--- config.mk ---
export PLATFORM = ihp-sg13g2
export DESIGN_NAME = digit_scan_ctrl_flat
export DESIGN_NICKNAME = d
export VERILOG_FILES = /design/src/rtl/display_pkg.sv /design/src/rtl/digit_scan_ctrl_if.sv /design/src/rtl/scan_timer.sv /design/src/rtl/digit_scan_ctrl.sv /design/src/flat_wrapper.sv
export SDC_FILE = /design/constraint.sdc
export NUM_CORES = 1
export LEC_CHECK = 0
export ABC_AREA = 1
export ABC_CLOCK_PERIOD_IN_PS = 1600
export BUFFER_PORTS_ARGS = -buffer_cell sg13g2_buf_2
export CAP_MARGIN = 30
export CORE_AREA = 24 24 102 105
export DETAILED_ROUTE_END_ITERATION = 12
export DIE_AREA = 0 0 126 129
export PLACE_DENSITY = 0.88
export SKIP_CTS_REPAIR_TIMING = 1
export SYNTH_ARGS = -nofsm -noshare
export SYNTH_HDL_FRONTEND = slang
export SYNTH_SLANG_ARGS = --single-unit
--- constraint.sdc ---
create_clock -name clk_i -period 1.6 [get_ports clk_i]
set_input_delay 0.16 -clock clk_i [delete_from_list [all_inputs] [get_ports clk_i]]
set_output_delay 0.16 -clock clk_i [all_outputs]
set_load 0.05 [all_outputs]
--- src/rtl/display_pkg.sv ---
// Shared definitions for the two-digit 7-segment scan driver.
//   state_e     : scan FSM state encoding (display and gap states)
//   AN_*        : active-low anode patterns, An[0] = ones, An[1] = tens
package display_pkg;

   typedef enum logic [1:0] {
      StOnes = 2'd0,
      StGap1 = 2'd1,
      StTens = 2'd2,
      StGap0 = 2'd3
   } state_e;

   localparam logic [1:0] AN_OFF  = 2'b11;
   localparam logic [1:0] AN_ONES = 2'b10;
   localparam logic [1:0] AN_TENS = 2'b01;

endpackage

--- src/rtl/digit_scan_ctrl_if.sv ---
// Load/Ready handshake carrying a BCD pair into the scan driver.
//   load  : request to capture tens/ones (accepted only while ready=1)
//   tens  : BCD tens value
//   ones  : BCD ones value
//   ready : 1 = no load pending
// master drives the request side, slave is the scan driver.
interface digit_scan_ctrl_if;

   logic       load;
   logic [3:0] tens;
   logic [3:0] ones;
   logic       ready;

   modport master (
      output load,
      output tens,
      output ones,
      input  ready
   );

   modport slave (
      input  load,
      input  tens,
      input  ones,
      output ready
   );

endinterface

--- src/rtl/scan_timer.sv ---
// Cycle counter with synchronous clear and terminal-count compare.
//   clk_i   : clock
//   rst_i   : synchronous active-high reset (counter to 0)
//   clr_i   : synchronous clear, takes priority over counting
//   limit_i : terminal count value compared against the current count
//   tc_o    : 1 while the count equals limit_i
module scan_timer #(
   parameter int unsigned CNT_W = 17
) (
   input  logic             clk_i,
   input  logic             rst_i,
   input  logic             clr_i,
   input  logic [CNT_W-1:0] limit_i,
   output logic             tc_o
);

   logic [CNT_W-1:0] cnt_q, cnt_d;

   always_comb begin
      cnt_d = clr_i ? '0 : cnt_q + 1'b1;
   end

   always_ff @(posedge clk_i) begin
      if (rst_i) begin
         cnt_q <= '0;
      end else begin
         cnt_q <= cnt_d;
      end
   end

   assign tc_o = (cnt_q == limit_i);

endmodule

--- src/rtl/digit_scan_ctrl.sv ---
// Time-multiplexing driver for a two-digit 7-segment display.
//   clk_i       : clock
//   rst_i       : synchronous active-high reset
//   enable_i    : 1 = scanning, 0 = display dark (parked in GAP0)
//   blank_lz_i  : 1 = keep tens dark when the held tens digit is 0
//   ld_if       : Load/Ready handshake for the displayed BCD pair
//   held_tens_o : committed tens digit (mux I1)
//   held_ones_o : committed ones digit (mux I0)
//   s0_o        : digit select, 0 = ones, 1 = tens
//   an_o        : active-low anodes, [0] = ones, [1] = tens
// New digits are committed only in gap states, so a lit digit never changes.
module digit_scan_ctrl
   import display_pkg::*;
#(
   parameter int unsigned REFRESH_CYCLES = 100000,
   parameter int unsigned GAP_CYCLES     = 64,
   parameter int unsigned CNT_W          = 17
) (
   input  logic                     clk_i,
   input  logic                     rst_i,
   input  logic                     enable_i,
   input  logic                     blank_lz_i,
   digit_scan_ctrl_if.slave         ld_if,
   output logic [3:0]               held_tens_o,
   output logic [3:0]               held_ones_o,
   output logic                     s0_o,
   output logic [1:0]               an_o
);

   localparam logic [CNT_W-1:0] RefLim = CNT_W'(REFRESH_CYCLES - 1);
   localparam logic [CNT_W-1:0] GapLim = CNT_W'(GAP_CYCLES - 1);

   state_e           state_q, state_d;
   logic             s0_q, s0_d;
   logic [1:0]       an_q, an_d;
   logic             pending_q, pending_d;
   logic [3:0]       pend_tens_q, pend_tens_d;
   logic [3:0]       pend_ones_q, pend_ones_d;
   logic [3:0]       held_tens_q, held_tens_d;
   logic [3:0]       held_ones_q, held_ones_d;
   logic [CNT_W-1:0] limit;
   logic             tc;
   logic             cnt_clr;
   logic             in_gap;

   always_comb begin
      limit = ((state_q == StOnes) || (state_q == StTens)) ? RefLim : GapLim;
   end

   // Counter restarts on every state change and is held at 0 while disabled.
   assign cnt_clr = !enable_i || (state_d != state_q);

   scan_timer #(
      .CNT_W (CNT_W)
   ) u_timer (
      .clk_i   (clk_i),
      .rst_i   (rst_i),
      .clr_i   (cnt_clr),
      .limit_i (limit),
      .tc_o    (tc)
   );

   // Next-state logic.
   always_comb begin
      state_d = state_q;
      if (!enable_i) begin
         state_d = StGap0;
      end else begin
         unique case (state_q)
            StOnes: if (tc) state_d = StGap1;
            StGap1: if (tc) state_d = StTens;
            StTens: if (tc) state_d = StGap0;
            StGap0: if (tc) state_d = StOnes;
            default: state_d = StGap0;
         endcase
      end
   end

   // Handshake and shadow registers; commits only happen in gap states.
   assign in_gap = (state_q == StGap0) || (state_q == StGap1);

   always_comb begin
      pending_d   = pending_q;
      pend_tens_d = pend_tens_q;
      pend_ones_d = pend_ones_q;
      held_tens_d = held_tens_q;
      held_ones_d = held_ones_q;
      if (ld_if.load && !pending_q) begin
         pending_d   = 1'b1;
         pend_tens_d = ld_if.tens;
         pend_ones_d = ld_if.ones;
      end else if (pending_q && in_gap) begin
         pending_d   = 1'b0;
         held_tens_d = pend_tens_q;
         held_ones_d = pend_ones_q;
      end
   end

   // Outputs are registered alongside the state, so decode from state_d.
   // held_tens_d covers a commit on the same edge that enters TENS.
   always_comb begin
      s0_d = (state_d == StGap1) || (state_d == StTens);
      an_d = AN_OFF;
      unique case (state_d)
         StOnes:  an_d = AN_ONES;
         StTens:  an_d = (blank_lz_i && (held_tens_d == 4'd0)) ? AN_OFF : AN_TENS;
         default: an_d = AN_OFF;
      endcase
   end

   always_ff @(posedge clk_i) begin
      if (rst_i) begin
         state_q     <= StGap0;
         s0_q        <= 1'b0;
         an_q        <= AN_OFF;
         pending_q   <= 1'b0;
         pend_tens_q <= 4'd0;
         pend_ones_q <= 4'd0;
         held_tens_q <= 4'd0;
         held_ones_q <= 4'd0;
      end else begin
         state_q     <= state_d;
         s0_q        <= s0_d;
         an_q        <= an_d;
         pending_q   <= pending_d;
         pend_tens_q <= pend_tens_d;
         pend_ones_q <= pend_ones_d;
         held_tens_q <= held_tens_d;
         held_ones_q <= held_ones_d;
      end
   end

   assign ld_if.ready = !pending_q;
   assign held_tens_o = held_tens_q;
   assign held_ones_o = held_ones_q;
   assign s0_o        = s0_q;
   assign an_o        = an_q;

endmodule

--- src/flat_wrapper.sv ---
// flat-port wrapper written by rule: the top's interface ports become plain ports
module digit_scan_ctrl_flat import display_pkg::*;
#(
   parameter int unsigned REFRESH_CYCLES = 100000,
   parameter int unsigned GAP_CYCLES     = 64,
   parameter int unsigned CNT_W          = 17
)
  (clk_i, rst_i, enable_i, blank_lz_i, held_tens_o, held_ones_o, s0_o, an_o, ld_if_load, ld_if_tens, ld_if_ones, ld_if_ready);
  digit_scan_ctrl_if ld_if_i ();
  input  logic clk_i;
  input  logic rst_i;
  input  logic enable_i;
  input  logic blank_lz_i;
  output logic [3:0] held_tens_o;
  output logic [3:0] held_ones_o;
  output logic s0_o;
  output logic [1:0] an_o;
  input wire logic [$bits(ld_if_i.load)-1:0] ld_if_load;
  input wire logic [$bits(ld_if_i.tens)-1:0] ld_if_tens;
  input wire logic [$bits(ld_if_i.ones)-1:0] ld_if_ones;
  output wire logic [$bits(ld_if_i.ready)-1:0] ld_if_ready;
  assign ld_if_i.load = ld_if_load;
  assign ld_if_i.tens = ld_if_tens;
  assign ld_if_i.ones = ld_if_ones;
  assign ld_if_ready = ld_if_i.ready;
  digit_scan_ctrl #(.REFRESH_CYCLES(REFRESH_CYCLES), .GAP_CYCLES(GAP_CYCLES), .CNT_W(CNT_W)) u_core (.clk_i(clk_i), .rst_i(rst_i), .enable_i(enable_i), .blank_lz_i(blank_lz_i), .ld_if(ld_if_i), .held_tens_o(held_tens_o), .held_ones_o(held_ones_o), .s0_o(s0_o), .an_o(an_o));
endmodule
### After elaboration in Yosys (flattened, before gate mapping)

Index checks and enable logic that the tools add are counted.
Widths: inputs -> output; s select.

* add/sub/neg operators: 1
* multiply operators: 0
* divide/modulo/power cells: 0
* magnitude comparators: 0
* eq/ne operators: 7
* shift operators: 0
* muxes and demuxes: 13
* bitwise logic cells: 1
* reductions and logical operators: 15

Operators by type and width (number)
* $add 17x1->17 const B: 1
* $eq 17x17->1: 1
* $mux 17: 1
* $mux 2: 6
* $mux 4: 2
* $pmux 2 s4: 1
* $eq 2x2->1 const B: 3
* $eq 2x1->1 const B: 2
* $logic_not 2->1: 2
* $logic_not 4->1: 1
* $logic_or 1x1->1: 4
* $pmux 2 s2: 1
* $logic_and 1x1->1: 3
* $logic_not 1->1: 2
* $mux 1: 2
* $ne 2x2->1: 1
* $reduce_and 2->1: 1
* $reduce_bool 2->1: 1
* $reduce_or 2->1: 1
* $not 1->1: 1

* register bits after elaboration: 39
* bits in latches: 0
* RAM bits: 0
* ROM bits: 0
* bits of input ports: 13
* output and inout bits: 12
* word-level logic and storage cells: 46
* memories kept: 0

### Longest topological paths before layout

Gate-level depths: netlist of the first run.

* depth in word-level cells: 10
* mapped depth: 12

### Modules after synthesis

Synthesis of the first run repeated with hierarchy kept, for this count alone.

* cell total of the unflattened synthesis: 221
* area, all modules: 3503.6 µm²

Modules (own cells, without submodules)
* digit_scan_ctrl: times used 1, cells each 106, area an instance 1779.9 µm²
* scan_timer: times used 1, cells each 115, area an instance 1723.6 µm²

### Worst setup path before layout of the first run

Ideal clock, no wire load.

* path type: reg2reg
* start: register u_core.u_timer.cnt_q[2]
* end: register u_core.u_timer.cnt_q[16]
* data arrival time: 1.271 ns
* data required time: 1.481 ns
* path slack: 0.209 ns
* stages on the path, launching flop included: 10
* path buffers: 0
* path through: dfrbpq_1 inv_8 nor3_2 nand4_1 nor3_2 nand4_1 nor3_2 nand2_2 nand2_2 nor2b_2

* cells in the longest elaborated chain, start to end: 7
* elaborated cells between the ends (all ways): 11
* classes of those cells: 1 x add/sub; 2 x eq/ne; 6 x mux; 2 x reduce/logical

Ends and longest elaborated chain
* start, declared: line scan_timer.sv:17 `logic [CNT_W-1:0] cnt_q, cnt_d;`
* start signal, assigned: line scan_timer.sv:27 `cnt_q <= cnt_d;`
* $eq 17x17->1: line scan_timer.sv:31 `assign tc_o = (cnt_q == limit_i);`
* $mux 2, on equally long branches
* $pmux 2 s4: line digit_scan_ctrl.sv:69 `unique case (state_q)`
* $mux 2: line digit_scan_ctrl.sv:66 `if (!enable_i) begin`
* $ne 2x2->1: line digit_scan_ctrl.sv:51 `assign cnt_clr = !enable_i || (state_d != state_q);`
* $logic_or 1x1->1: line digit_scan_ctrl.sv:51
* $reduce_or 2->1 (no line)

Several ways; a longest one is shown, not always the timed one.
A chain may end at the register's enable or synchronous reset.

### Worst setup path in the final report of the first run

* start: register u_core.u_timer.cnt_q[0]
* end: register u_core.u_timer.cnt_q[16]

The elaborated chain is that of the path after synthesis.

==> metrics.json, run 1 <==
{
  "min_period_ps": 1440,
  "timing.critical_path.from_type": "flip-flop",
  "numCtsBuffers": 9,
  "tritoncts_clock_tree": "done",
  "wire_per_inst_um": 17.7,
  "gpl.final_weighted_congestion": 0.495,
  "grt_first_pass_wirelength_um": 8190,
  "synth_area_per_cell_um2": 16.2,
  "yosys_most_used_dff": "sg13g2_dfrbpq_1",
  "num_antenna_cells": 0,
  "number_of_global_route_vias_before_repair": 1459,
  "critPathSlowestCell": "sg13g2_nand4_1",
  "design.core.area_um2": 5880,
  "fp-row-count": 20,
  "yosys.cell_count.top_type": "sg13g2_dfrbpq_1",
  "postRouteAntennaNets": 0,
  "p_sw_share_pct": 15.3,
  "die_y_extent_um": 129,
  "powerDensity_nw_per_um2": 476,
  "tapCellCount": 0,
  "power_frac_seq_pct": 72.3,
  "path_max_fanout": 4,
  "layout-drive-gt1-share_pct": 16.4,
  "detailedRoute.firstIterationViolations": 51,
  "cts_clk_pin_slew_worst_paths_ps": 40,
  "place_area_um2": 3710,
  "synth_seq_cells": 39,
  "pwr-share-comb_pct": 5.8,
  "initial_core_util_pct": 54.4,
  "yosysTopAreaCell": "sg13g2_dfrbpq_1",
  "layout.nets": 295,
  "final_cell_area_um2": 3920,
  "tightest_slew_ps": 204,
  "post_synth_inst_count": 197,
  "root_buffer": "sg13g2_buf_4",
  "timing.fmax_mhz": 693,
  "run_status": "finished, final reports clean",
  "path_cells": "nand2_2 > nor3_2 > nand4_1 > nor3_2 > nand4_1 > nor3_2 > nand2_2 > nand2_2 > nor2b_2",
  "cap_viol_max_count": 0,
  "regArea_um2": 1920,
  "setup_repair_after_global_routing_missed_its_margin": "true",
  "drv_fanout": 0,
  "seq_area_frac_synth_pct": 59.8,
  "layout_setup_ws_ps": 158,
  "multi_input_comb_area_um2": 1030,
  "setup_viol": 0,
  "num_vias": 1405,
  "fin_max_slew_vios": 0,
  "drt-total-wl_um": 4980,
  "netlist_top_cells_count": "sg13g2_dfrbpq_1, sg13g2_inv_1, sg13g2_nor2_1, sg13g2_o21ai_1",
  "clock_tree.htree_level_count": 3,
  "critPathMaxStageDelay_ps": 210,
  "grt_antenna_before_repair": 0,
  "grt_start_max_net_pins": 9,
  "floorplan.io_pins": 25,
  "layout-area-overhead-vs-synth_pct": 22.7,
  "hold_class": "input pin to flip-flop",
  "numClockSinks": 39,
  "globalRouteTotalUtil_pct": 4.64,
  "switchingPower_w": 0.000287,
  "worst_ep_arrival_time_ps": 1540,
  "fillCellCount": 302,
  "power.leakage_nw": 140,
  "final-hold-violation-count": 0,
  "final.setup_skew_ps": 3.98,
  "detail_routed_via_count_per_cell": 5.00,
  "cts.path.max_buffers": 2,
  "synthesis.yosys.warnings": 1,
  "cp-end-kind": "flip-flop",
  "count_of_unique_library_cells_instantiated_by_yosys": 21,
  "drtPass1Iterations": 4,
  "die-width_um": 126,
  "overflow": 0,
  "period_share_pct": 90.1,
  "detail_route.drc_violations": 0,
  "buffers_added_on_ports": 24,
  "place_hpwl_um": 4010,
  "power_report.internal_total_w": 0.00158,
  "synth.area.top_cells": "sg13g2_dfrbpq_1, sg13g2_inv_1, sg13g2_nor2_1, sg13g2_o21ai_1, sg13g2_a21oi_1",
  "preCtsSetupSlack_ps": 74.9,
  "required_ps": 1700,
  "vdd_drop_max_mv": 5.02,
  "power_share_of_the_clock_group_pct": 21.9,
  "clk-insertion-delay-late_ps": 220,
  "netlist_area_um2": 3200,
  "floorplan.die_area_um2": 16300,
  "slew-limit-headroom_pct": 91.9,
  "worst_setup_path_category": "flip-flop to flip-flop",
  "post-synth-top-area-fraction_pct": 59.8
}
[cells by family (layout without fill, tap and decap cells)]
logic type	after synthesis	in the layout	share of synthesized area, %
DFF	39	39	59.8
AOI/OAI and AO/OA	37	37	10.7
and+or+nand+nor	78	78	21.5
other	1	39	0.227
buffers and inverters	42	88	7.83
[worst paths after layout]
check / start / end / slack [ps] / cells past startpoint
worst max-delay path: u_core.u_timer.cnt_q[0] / u_core.u_timer.cnt_q[16] / 160 / 9
worst max register to register: u_core.u_timer.cnt_q[0] / u_core.u_timer.cnt_q[16] / 160 / 9
worst min-delay path: ld_if_tens[0] / u_core.pend_tens_q[0] / 100 / 3
worst min register to register: u_core.held_ones_o[3] / u_core.held_ones_o[3] / 290 / 2
[sequential cells by signal, indices dropped and copies added, names as in the netlist]
register	cells
u_core.pending_q	1
u_core.held_tens_o	4
u_core.u_timer.cnt_q	17
u_core.pend_ones_q	4
u_core.pend_tens_q	4
u_core.an_o	2
u_core.s0_o	1
u_core.state_q	2
u_core.held_ones_o	4
[cell usage in the layout (no fill, tap or decap), drive strengths merged]
master / netlist / final
a21o: 1 / 1
a21oi: 16 / 16
a22oi: 1 / 1
and2: 1 / 1
buf: 5 / 50
dfrbpq: 39 / 39
inv: 37 / 38
nand2: 14 / 14
nand2b: 5 / 5
nand3: 5 / 5
nand3b: 1 / 1
nand4: 5 / 5
nor2: 24 / 24
nor2b: 4 / 4
nor3: 19 / 19
o21ai: 19 / 19
tiehi: 1 / 39
[power by group through the flow]
stage | sequential [W] | combinational (W) | clock [W]
2_1_floorplan | 0.00138 | 0.0000504 | 0
3_3_place_gp | 0.00136 | 0.000103 | 0
3_5_place_dp | 0.00136 | 0.000106 | 0
4_1_cts | 0.00135 | 0.000106 | 0.000424
5_1_grt | 0.00135 | 0.000121 | 0.000463
6_report | 0.00135 | 0.000108 | 0.000410
[worst max-delay path, delay by kind of cell (launching register included)]
kind,cells,cell delay (ps)
AND/OR/NAND/NOR,9,1120
flip-flops,1,200
[cell type report]
type / count / share of cell area, %
Timing Repair Buffer: 41 / 8.74
Clock buffer: 9 / 3.33
Sequential cell: 39 / 48.8
Inverter: 37 / 5.50
Tie cell: 39 / 7.22
Multi-Input combinational cell: 115 / 26.2
Clock inverter: 1 / 0.139
[metal layers]
layer / up-vias / part of all wire, % / GRT usage [%] / wire length (µm)
Metal5: - / 0 / 0 / 0
Metal2: 591 / 53 / 11.6 / 2640
Metal3: 17 / 45 / 7.52 / 2230
Metal1: 797 / - / - / -
Metal4: 0 / 2.3 / 0 / 114
[per-stage QoR]
| step | setup TNS (ps) | hold WS [ps] | instances | utilization (%) | power [W] |
|---|---|---|---|---|---|
| after floorplan | 0 | 216 | 235 | - | 0.00143 |
| final | 0 | 100 | 281 | 66.7 | 0.00187 |
| after global routing | -12.6 | 81.2 | 281 | 66.7 | 0.00193 |
| after global placement | 0 | 275 | 262 | 63.2 | 0.00147 |
| after CTS | 0 | 86.3 | 272 | 65.5 | 0.00188 |
| after detailed placement | 0 | 278 | 262 | 63.2 | 0.00147 |
(Power assumes the default switching activity.)
==> run 2: changes to the inputs <==
--- a/config.mk
+++ b/config.mk
@@ -6,13 +6,13 @@
 export NUM_CORES = 1
 export LEC_CHECK = 0
 export ABC_AREA = 1
-export ABC_CLOCK_PERIOD_IN_PS = 1600
+export ABC_CLOCK_PERIOD_IN_PS = 1200
 export BUFFER_PORTS_ARGS = -buffer_cell sg13g2_buf_2
 export CAP_MARGIN = 30
-export CORE_AREA = 24 24 102 105
+export CORE_AREA = 24 24 105 108
 export DETAILED_ROUTE_END_ITERATION = 12
-export DIE_AREA = 0 0 126 129
-export PLACE_DENSITY = 0.88
+export DIE_AREA = 0 0 129 132
+export PLACE_DENSITY = 0.86
 export SKIP_CTS_REPAIR_TIMING = 1
 export SYNTH_ARGS = -nofsm -noshare
 export SYNTH_HDL_FRONTEND = slang
==> constraint.sdc (replaced) <==
create_clock -name clk_i -period 1.2 [get_ports clk_i]
set_input_delay 0.12 -clock clk_i [delete_from_list [all_inputs] [get_ports clk_i]]
set_output_delay 0.12 -clock clk_i [all_outputs]
set_load 0.05 [all_outputs]
==> run 2 against run 1 <==
Compared with the run above:
- combinational power is 38% higher
- flip-flop and latch count stayed put
- setup slack worse by 330 ps
- sequential share of layout area is 2.9 points lower
- final area is 6.1% higher
- largest cell class unchanged
- global-route usage is 0.057 points higher
- cell count is 9.6% higher
- the flow now finishes with violations (negative setup slack)
- utilization is 1.7 points lower
- maximum frequency is 5.3% higher
- clock skew is 1.0 ps higher
- count of clock-buffer cells in the layout is 6 higher
- critical endpoint is now u_core.u_timer.cnt_q[2]
==> metrics.json, run 2 (same netlist as run 1, synthesis figures left out) <==
{
  "initial_core_util": {"value": 49.9, "unit": "%", "change": "-4.4 points"},
  "worst_setup_path_category": "flip-flop to flip-flop",
  "globalRouteTotalUtil": {"value": 4.70, "unit": "%", "change": "+0.057 points"},
  "detailedRoute.firstIterationViolations": {"value": 63, "change": "+24%"},
  "layout.nets": {"value": 316, "change": "+7.1%"},
  "drtPass1Iterations": {"value": 6, "change": "+2"},
  "cp-end-kind": "flip-flop",
  "clock_tree.htree_level_count": {"value": 3, "change": "unchanged"},
  "layout-drive-gt1-share": {"value": 18.2, "unit": "%", "change": "+1.8 points"},
  "worst_ep_arrival_time": {"value": 1480, "unit": "ps", "change": "-60 ps"},
  "min_period": {"value": 1370, "unit": "ps", "change": "-72.9 ps"},
  "most-common-layout-cells": "sg13g2_buf_1, sg13g2_tiehi, sg13g2_dfrbpq_1",
  "tightest_slew": {"value": 188, "unit": "ps", "change": "-15.8 ps"},
  "grt_first_pass_wirelength": {"value": 8680, "unit": "µm", "change": "+6.1%"},
  "fin_max_slew_vios": {"value": 0, "change": "unchanged"},
  "layout_commonest_cell": "sg13g2_buf_1",
  "floorplan.io_pins": {"value": 25, "change": "unchanged"},
  "cts_clk_pin_slew_worst_paths": {"value": 40, "unit": "ps", "change": "about the same"},
  "layout-area-overhead-vs-synth_pct": 30.2,
  "cap_viol_max_count": {"value": 0, "change": "unchanged"},
  "slew-limit-headroom": {"value": 92.5, "unit": "%", "change": "+0.63 points"},
  "grt_start_max_net_pins": {"value": 9, "change": "unchanged"},
  "gpl.final_weighted_congestion": {"value": 0.496, "change": "+0.18%"},
  "tritoncts_clock_tree": "done",
  "worst_path_buffer_plus_inverter_count": {"value": 4, "change": "+4"},
  "grt_antenna_before_repair": {"value": 0, "change": "unchanged"},
  "path_max_fanout": {"value": 7, "change": "+3"},
  "num_antenna_cells": {"value": 0, "change": "unchanged"},
  "num_vias": {"value": 1519, "change": "+8.1%"},
  "clk-insertion-delay-late": {"value": 230, "unit": "ps", "change": "about the same"},
  "largest-register": "u_core.u_timer.cnt_q",
  "preCtsSetupSlack": {"value": -209, "unit": "ps", "change": "-284 ps"},
  "final_util": {"value": 65.0, "unit": "%", "change": "-1.7 points"},
  "final-hold-violation-count": {"value": 0, "change": "unchanged"},
  "power.leakage": {"value": 157, "unit": "nW", "change": "+12%"},
  "detail_routed_via_count_per_cell": {"value": 4.93, "change": "-1.4%"},
  "postRouteAntennaNets": {"value": 0, "change": "unchanged"},
  "setup_viol": {"value": 22, "change": "+22"},
  "place_hpwl": {"value": 4190, "unit": "µm", "change": "+4.7%"},
  "number_of_global_route_vias_before_repair": {"value": 1491, "change": "+2.2%"},
  "setup_repair_after_global_routing_missed_its_margin": "true",
  "final.setup.tns": {"value": -3020, "unit": "ps", "change": "-3020 ps"},
  "layout_setup_ws": {"value": -169, "unit": "ps", "change": "-327 ps"},
  "vdd_drop_max": {"value": 5.54, "unit": "mV", "change": "+10%"},
  "numClockSinks": {"value": 39, "change": "unchanged"},
  "required": {"value": 1310, "unit": "ps", "change": "-390 ps"},
  "timing.fmax": {"value": 730, "unit": "MHz", "change": "+5.3%"},
  "detail_route.drc_violations": {"value": 0, "change": "unchanged"},
  "flip_flop_count_of_the_largest_register_after_layout": {"value": 17, "change": "unchanged"},
  "drt-total-wl": {"value": 5570, "unit": "µm", "change": "+12%"},
  "period_share": {"value": 114, "unit": "%", "change": "+24 points"},
  "violations": "negative setup slack",
  "path_cells": "nand2_2 > nor3_2 > inv_1 > nor3_2 > nand2_2 > buf_1 > o21ai_1 > a21oi_1 > inv_1 > buf_4 > nor3_1",
  "cts.path.max_buffers": {"value": 2, "change": "unchanged"},
  "timing.critical_path.from_type": "flip-flop",
  "overflow": {"value": 0, "change": "unchanged"},
  "final.setup_skew": {"value": 4.98, "unit": "ps", "change": "+1.00 ps"},
  "tapCellCount": {"value": 0, "change": "unchanged"},
  "design.core.area": {"value": 6400, "unit": "µm²", "change": "+8.9%"},
  "drv_fanout": {"value": 0, "change": "unchanged"},
  "powerDensity": {"value": 619, "unit": "nW/µm²", "change": "+30%"},
  "die_y_extent": {"value": 132, "unit": "µm", "change": "+2.3%"},
  "critPathSlowestCell": "sg13g2_dfrbpq_2",
  "die-width": {"value": 129, "unit": "µm", "change": "+2.4%"},
  "numCtsBuffers": {"value": 9, "change": "unchanged"},
  "root_buffer": "sg13g2_buf_4",
  "fp-row-count": {"value": 21, "change": "+5.0%"},
  "critPathMaxStageDelay": {"value": 190, "unit": "ps", "change": "-20 ps"},
  "buffers_added_on_ports": {"value": 24, "change": "unchanged"},
  "cpLargestDelayFamily": "simple AND/OR/NAND/NOR gates",
  "hold_class": "input pin to flip-flop",
  "floorplan.die_area": {"value": 17000, "unit": "µm²", "change": "+4.8%"},
  "run_status": "finished with violations",
  "wire_per_inst": {"value": 18.1, "unit": "µm", "change": "+2.0%"}
}
[run 2: cell count changes in the layout (fill, tap and decap cells not counted), moves of 2 or more]
cell            previous run  this run
sg13g2_buf_1              16        40
sg13g2_nor3_2              3         5
sg13g2_buf_2              25        27
sg13g2_nor3_1             16        14
sg13g2_nand2_1            11         8
sg13g2_nand2_2             3         6
[run 2: worst paths after layout]
check | startpoint | to | slack (ps) | cells past startpoint
worst min register to register | u_core.held_ones_o[1] | u_core.held_ones_o[1] | 290 | 2
worst max-delay path | u_core.u_timer.cnt_q[0] | u_core.u_timer.cnt_q[2] | -170 | 11
worst max register to register | u_core.u_timer.cnt_q[0] | u_core.u_timer.cnt_q[2] | -170 | 11
worst min-delay path | ld_if_tens[2] | u_core.pend_tens_q[2] | 50 | 3
[run 2: report_power, final]
part	total, W	internal [W]	switching (W)
logic	0.000149	0.0000478	0.000101
clock network	0.000629	0.000333	0.000296
registers	0.00180	0.00178	0.0000139
total	0.00258	0.00217	0.000410
[run 2: layout make-up]
class                   instances  area [µm²]
fillers                       338        2240
tie cells                      39         283
repair buffers                 62         506
clock buffers                  15         174
multi-input cells             115        1060
inverters                      37         218
clock inverters                 1        5.44
flip-flops and latches         39        1910
[run 2: per-layer routing]
layer	GRT usage [%]	vias to the layer above	wire [µm]
Metal1	-	844	-
Metal2	12.1	635	3040
Metal3	7.10	40	2260
Metal4	0.107	0	258
Metal5	0	-	0
[run 2: worst min-delay path: cells and delay by family]
kind / cells / cell delay (ps)
AOI/OAI and AO/OA: 1 / 40
buffers and inverters: 2 / 90
[run 2: stage by stage]
stage / hold WS (ps) / instance area (µm²) / total power [W] / std cells
after floorplan: 176 / 3490 / 0.00191 / 235
after global placement: 274 / 3880 / 0.00196 / 285
after detailed placement: 284 / 3880 / 0.00196 / 285
after CTS: 43.1 / 4060 / 0.00259 / 301
after global routing: 27.1 / 4160 / 0.00267 / 308
final: 51.0 / 4160 / 0.00258 / 308
==> run 3: changes to the inputs <==
--- a/config.mk
+++ b/config.mk
@@ -5,14 +5,13 @@
 export SDC_FILE = /design/constraint.sdc
 export NUM_CORES = 1
 export LEC_CHECK = 0
-export ABC_AREA = 1
 export ABC_CLOCK_PERIOD_IN_PS = 1200
 export BUFFER_PORTS_ARGS = -buffer_cell sg13g2_buf_2
 export CAP_MARGIN = 30
-export CORE_AREA = 24 24 105 108
+export CORE_AREA = 24 24 106 109
 export DETAILED_ROUTE_END_ITERATION = 12
-export DIE_AREA = 0 0 129 132
-export PLACE_DENSITY = 0.86
+export DIE_AREA = 0 0 130 133
+export PLACE_DENSITY = 0.87
 export SKIP_CTS_REPAIR_TIMING = 1
 export SYNTH_ARGS = -nofsm -noshare
 export SYNTH_HDL_FRONTEND = slang
==> run 3 against run 2 <==
Compared with the run above:
- the run now ends clean
- clock skew up 1.1 ps
- global-route usage down 0.18 points
- combinational power down 28%
- first-iteration DRC count up 44%
==> metrics.json, run 3 <==
{
  "run_status": "finished, final reports clean",
  "totalPowerFinal": {"value": 0.00244, "unit": "W", "change": "-5.3%"},
  "synth_comb_area_leader": "simple AND/OR/NAND/NOR gates",
  "clock_tree.htree_level_count": {"value": 3, "change": "unchanged"},
  "globalRouteTotalUtil": {"value": 4.52, "unit": "%", "change": "-0.18 points"},
  "postRouteAntennaNets": {"value": 0, "change": "unchanged"},
  "drt-total-wl": {"value": 5710, "unit": "µm", "change": "+2.5%"},
  "synth_area_per_cell": {"value": 17.6, "unit": "µm²", "change": "+8.3%"},
  "fin_max_slew_vios": {"value": 0, "change": "unchanged"},
  "buffers_added_on_ports": {"value": 24, "change": "unchanged"},
  "layout-area-overhead-vs-synth_pct": 24.1,
  "flip_flop_count_of_the_largest_register_after_layout": {"value": 17, "change": "unchanged"},
  "fillCellCount": {"value": 326, "change": "-3.6%"},
  "grt_first_pass_wirelength": {"value": 8720, "unit": "µm", "change": "+0.41%"},
  "critPathSlowestCell": "sg13g2_and4_2",
  "post-synth-top-area-fraction": {"value": 57.2, "unit": "%", "change": "-2.6 points"},
  "overflow": {"value": 0, "change": "unchanged"},
  "yosys_most_used_dff": "sg13g2_dfrbpq_1",
  "final_cell_area": {"value": 4150, "unit": "µm²", "change": "-0.39%"},
  "critPathMaxStageDelay": {"value": 210, "unit": "ps", "change": "+20 ps"},
  "largest-register": "u_core.u_timer.cnt_q",
  "grt_antenna_before_repair": {"value": 0, "change": "unchanged"},
  "floorplan.die_area": {"value": 17300, "unit": "µm²", "change": "+1.5%"},
  "proportion_of_synthesized_area_in_mux_cells": {"value": 1.68, "unit": "%", "change": "+1.7 points"},
  "drtPass1Iterations": {"value": 4, "change": "-2"},
  "netlist_area": {"value": 3340, "unit": "µm²", "change": "+4.5%"},
  "tapCellCount": {"value": 0, "change": "unchanged"},
  "synthXorXnorAreaFrac": {"value": 7.39, "unit": "%", "change": "+7.4 points"},
  "detail_route.drc_violations": {"value": 0, "change": "unchanged"},
  "cpLargestDelayFamily": "simple AND/OR/NAND/NOR gates",
  "post_synth_and_or_nand_nor_area_fraction": {"value": 25.0, "unit": "%", "change": "+3.5 points"},
  "period_share": {"value": 96.5, "unit": "%", "change": "-18 points"},
  "detail_routed_via_count_per_cell": {"value": 5.32, "change": "+7.8%"},
  "powerDensity": {"value": 589, "unit": "nW/µm²", "change": "-4.9%"},
  "path_cells": "and4_2 > buf_1 > and2_1 > nand4_1 > xor2_1 > nor2_1",
  "setup_viol": {"value": 0, "change": "-100%"},
  "design.core.area": {"value": 6480, "unit": "µm²", "change": "+1.2%"},
  "wire_per_inst": {"value": 20.4, "unit": "µm", "change": "+13%"},
  "worst_path_buffer_plus_inverter_count": {"value": 1, "change": "-3"},
  "most-common-layout-cells": "sg13g2_nand2_1, sg13g2_tiehi, sg13g2_dfrbpq_1",
  "numClockSinks": {"value": 39, "change": "unchanged"},
  "timing.critical_path.from_type": "flip-flop",
  "numCtsBuffers": {"value": 9, "change": "unchanged"},
  "synth.area.top_cells": "sg13g2_dfrbpq_1, sg13g2_nand2_1, sg13g2_xor2_1, sg13g2_a21oi_1, sg13g2_nor2_1",
  "drv_fanout": {"value": 0, "change": "unchanged"},
  "synthesis.yosys.warnings": {"value": 1, "change": "unchanged"},
  "layout_commonest_cell": "sg13g2_nand2_1",
  "fp-row-count": {"value": 21, "change": "unchanged"},
  "initial_core_util": {"value": 51.6, "unit": "%", "change": "+1.6 points"},
  "place_area": {"value": 3910, "unit": "µm²", "change": "+0.70%"},
  "timing.fmax": {"value": 864, "unit": "MHz", "change": "+18%"},
  "synth_seq_cells": {"value": 39, "change": "unchanged"},
  "layout-drive-gt1-share": {"value": 20.4, "unit": "%", "change": "+2.2 points"},
  "die-width": {"value": 130, "unit": "µm", "change": "+0.78%"},
  "slew-limit-headroom": {"value": 88.5, "unit": "%", "change": "-4.0 points"},
  "gpl.final_weighted_congestion": {"value": 0.481, "change": "-3.0%"},
  "required": {"value": 1310, "unit": "ps", "change": "about the same"},
  "cap_viol_max_count": {"value": 0, "change": "unchanged"},
  "place_hpwl": {"value": 4290, "unit": "µm", "change": "+2.2%"},
  "yosys.cell_count.top_type": "sg13g2_nand2_1",
  "hold_class": "input pin to flip-flop",
  "multi_input_comb_area": {"value": 1390, "unit": "µm²", "change": "+31%"},
  "stdcell_count": {"value": 279, "change": "-9.4%"},
  "seq_area_frac_synth": {"value": 57.2, "unit": "%", "change": "-2.6 points"},
  "synth-compound-area-share": {"value": 6.14, "unit": "%", "change": "-4.5 points"},
  "cts_clk_pin_slew_worst_paths": {"value": 40, "unit": "ps", "change": "about the same"},
  "tightest_slew": {"value": 289, "unit": "ps", "change": "+101 ps"},
  "floorplan.io_pins": {"value": 25, "change": "unchanged"},
  "power.leakage": {"value": 164, "unit": "nW", "change": "+4.8%"},
  "path_max_fanout": {"value": 5, "change": "-2"},
  "final-hold-violation-count": {"value": 0, "change": "unchanged"},
  "numPlacedInstances": {"value": 265, "change": "-7.0%"},
  "tritoncts_clock_tree": "done",
  "num_vias": {"value": 1483, "change": "-2.4%"},
  "final.setup_skew": {"value": 6.10, "unit": "ps", "change": "+1.12 ps"},
  "layout.nets": {"value": 293, "change": "-7.3%"},
  "root_buffer": "sg13g2_buf_4",
  "num_antenna_cells": {"value": 0, "change": "unchanged"},
  "regArea": {"value": 1920, "unit": "µm²", "change": "+0.19%"},
  "worst_setup_path_category": "flip-flop to flip-flop",
  "preCtsSetupSlack": {"value": 36.5, "unit": "ps", "change": "+246 ps"},
  "min_period": {"value": 1160, "unit": "ps", "change": "-211 ps"},
  "vdd_drop_max": {"value": 4.86, "unit": "mV", "change": "-12%"},
  "detailedRoute.firstIterationViolations": {"value": 91, "change": "+44%"},
  "number_of_global_route_vias_before_repair": {"value": 1463, "change": "-1.9%"},
  "grt_start_max_net_pins": {"value": 9, "change": "unchanged"},
  "setup_repair_after_global_routing_missed_its_margin": "true",
  "post_synth_inst_count": {"value": 190, "change": "-3.6%"},
  "clk-insertion-delay-late": {"value": 230, "unit": "ps", "change": "about the same"},
  "yosysTopAreaCell": "sg13g2_dfrbpq_1",
  "count_of_unique_library_cells_instantiated_by_yosys": {"value": 27, "change": "+29%"},
  "die_y_extent": {"value": 133, "unit": "µm", "change": "+0.76%"},
  "cp-end-kind": "flip-flop",
  "netlist_top_cells_count": "sg13g2_nand2_1, sg13g2_dfrbpq_1, sg13g2_nor2_1, sg13g2_a21oi_1, sg13g2_xor2_1",
  "cts.path.max_buffers": {"value": 2, "change": "unchanged"},
  "final.setup.tns": {"value": 0, "unit": "ps", "change": "+3020 ps"},
  "layout_setup_ws": {"value": 42.0, "unit": "ps", "change": "+211 ps"},
  "worst_ep_arrival_time": {"value": 1270, "unit": "ps", "change": "-210 ps"}
}
[run 3: report_power, final]
group	internal [W]	switching, W	total, W
Combinational	0.0000372	0.0000706	0.000108
Sequential	0.00177	0.00000967	0.00178
Clock	0.000277	0.000280	0.000557
Total	0.00208	0.000360	0.00244
[run 3: worst min-delay path, cell delays in order]
cell	delay (ps)
sg13g2_buf_2	60
sg13g2_nand2_1	30
sg13g2_a21oi_1	50
[run 3: final timing paths]
| path | startpoint | endpoint | slack [ps] | cells after the start |
|---|---|---|---|---|
| max | u_core.u_timer.cnt_q[0] | u_core.u_timer.cnt_q[16] | 40 | 6 |
| min | ld_if_tens[1] | u_core.pend_tens_q[1] | 60 | 3 |
| max reg2reg | u_core.u_timer.cnt_q[0] | u_core.u_timer.cnt_q[16] | 40 | 6 |
| min reg2reg | u_core.pend_ones_q[1] | u_core.pend_ones_q[1] | 300 | 2 |
[run 3: logic make-up (layout without fill, tap and decap cells)]
logic type,after synthesis,after routing
xor+xnor,17,17
buf+inv,9,60
simple gates,99,99
compound gates,22,22
flops,39,39
mux,3,3
other cells,1,39
[run 3: layout make-up]
type | instances | area share, %
Multi-Input combinational cell | 141 | 33.5
Timing Repair Buffer | 46 | 9.58
Inverter | 4 | 0.525
Tie cell | 39 | 6.83
Clock buffer | 9 | 3.15
Sequential cell | 39 | 46.3
Clock inverter | 1 | 0.131
[run 3: metal layers]
layer | vias up | global-route usage (%) | wire [µm]
Metal1 | 807 | - | -
Metal2 | 649 | 12.4 | 3290
Metal3 | 27 | 6.48 | 2260
Metal4 | 0 | 0 | 153
Metal5 | - | 0 | 0
[run 3: per-stage QoR]
step	utilization (%)	hold slack (ps)
floorplan	-	202
global placement	60.4	286
detailed placement	60.4	291
CTS	62.5	60.6
global route	64.0	50.6
finish	64.0	61.8
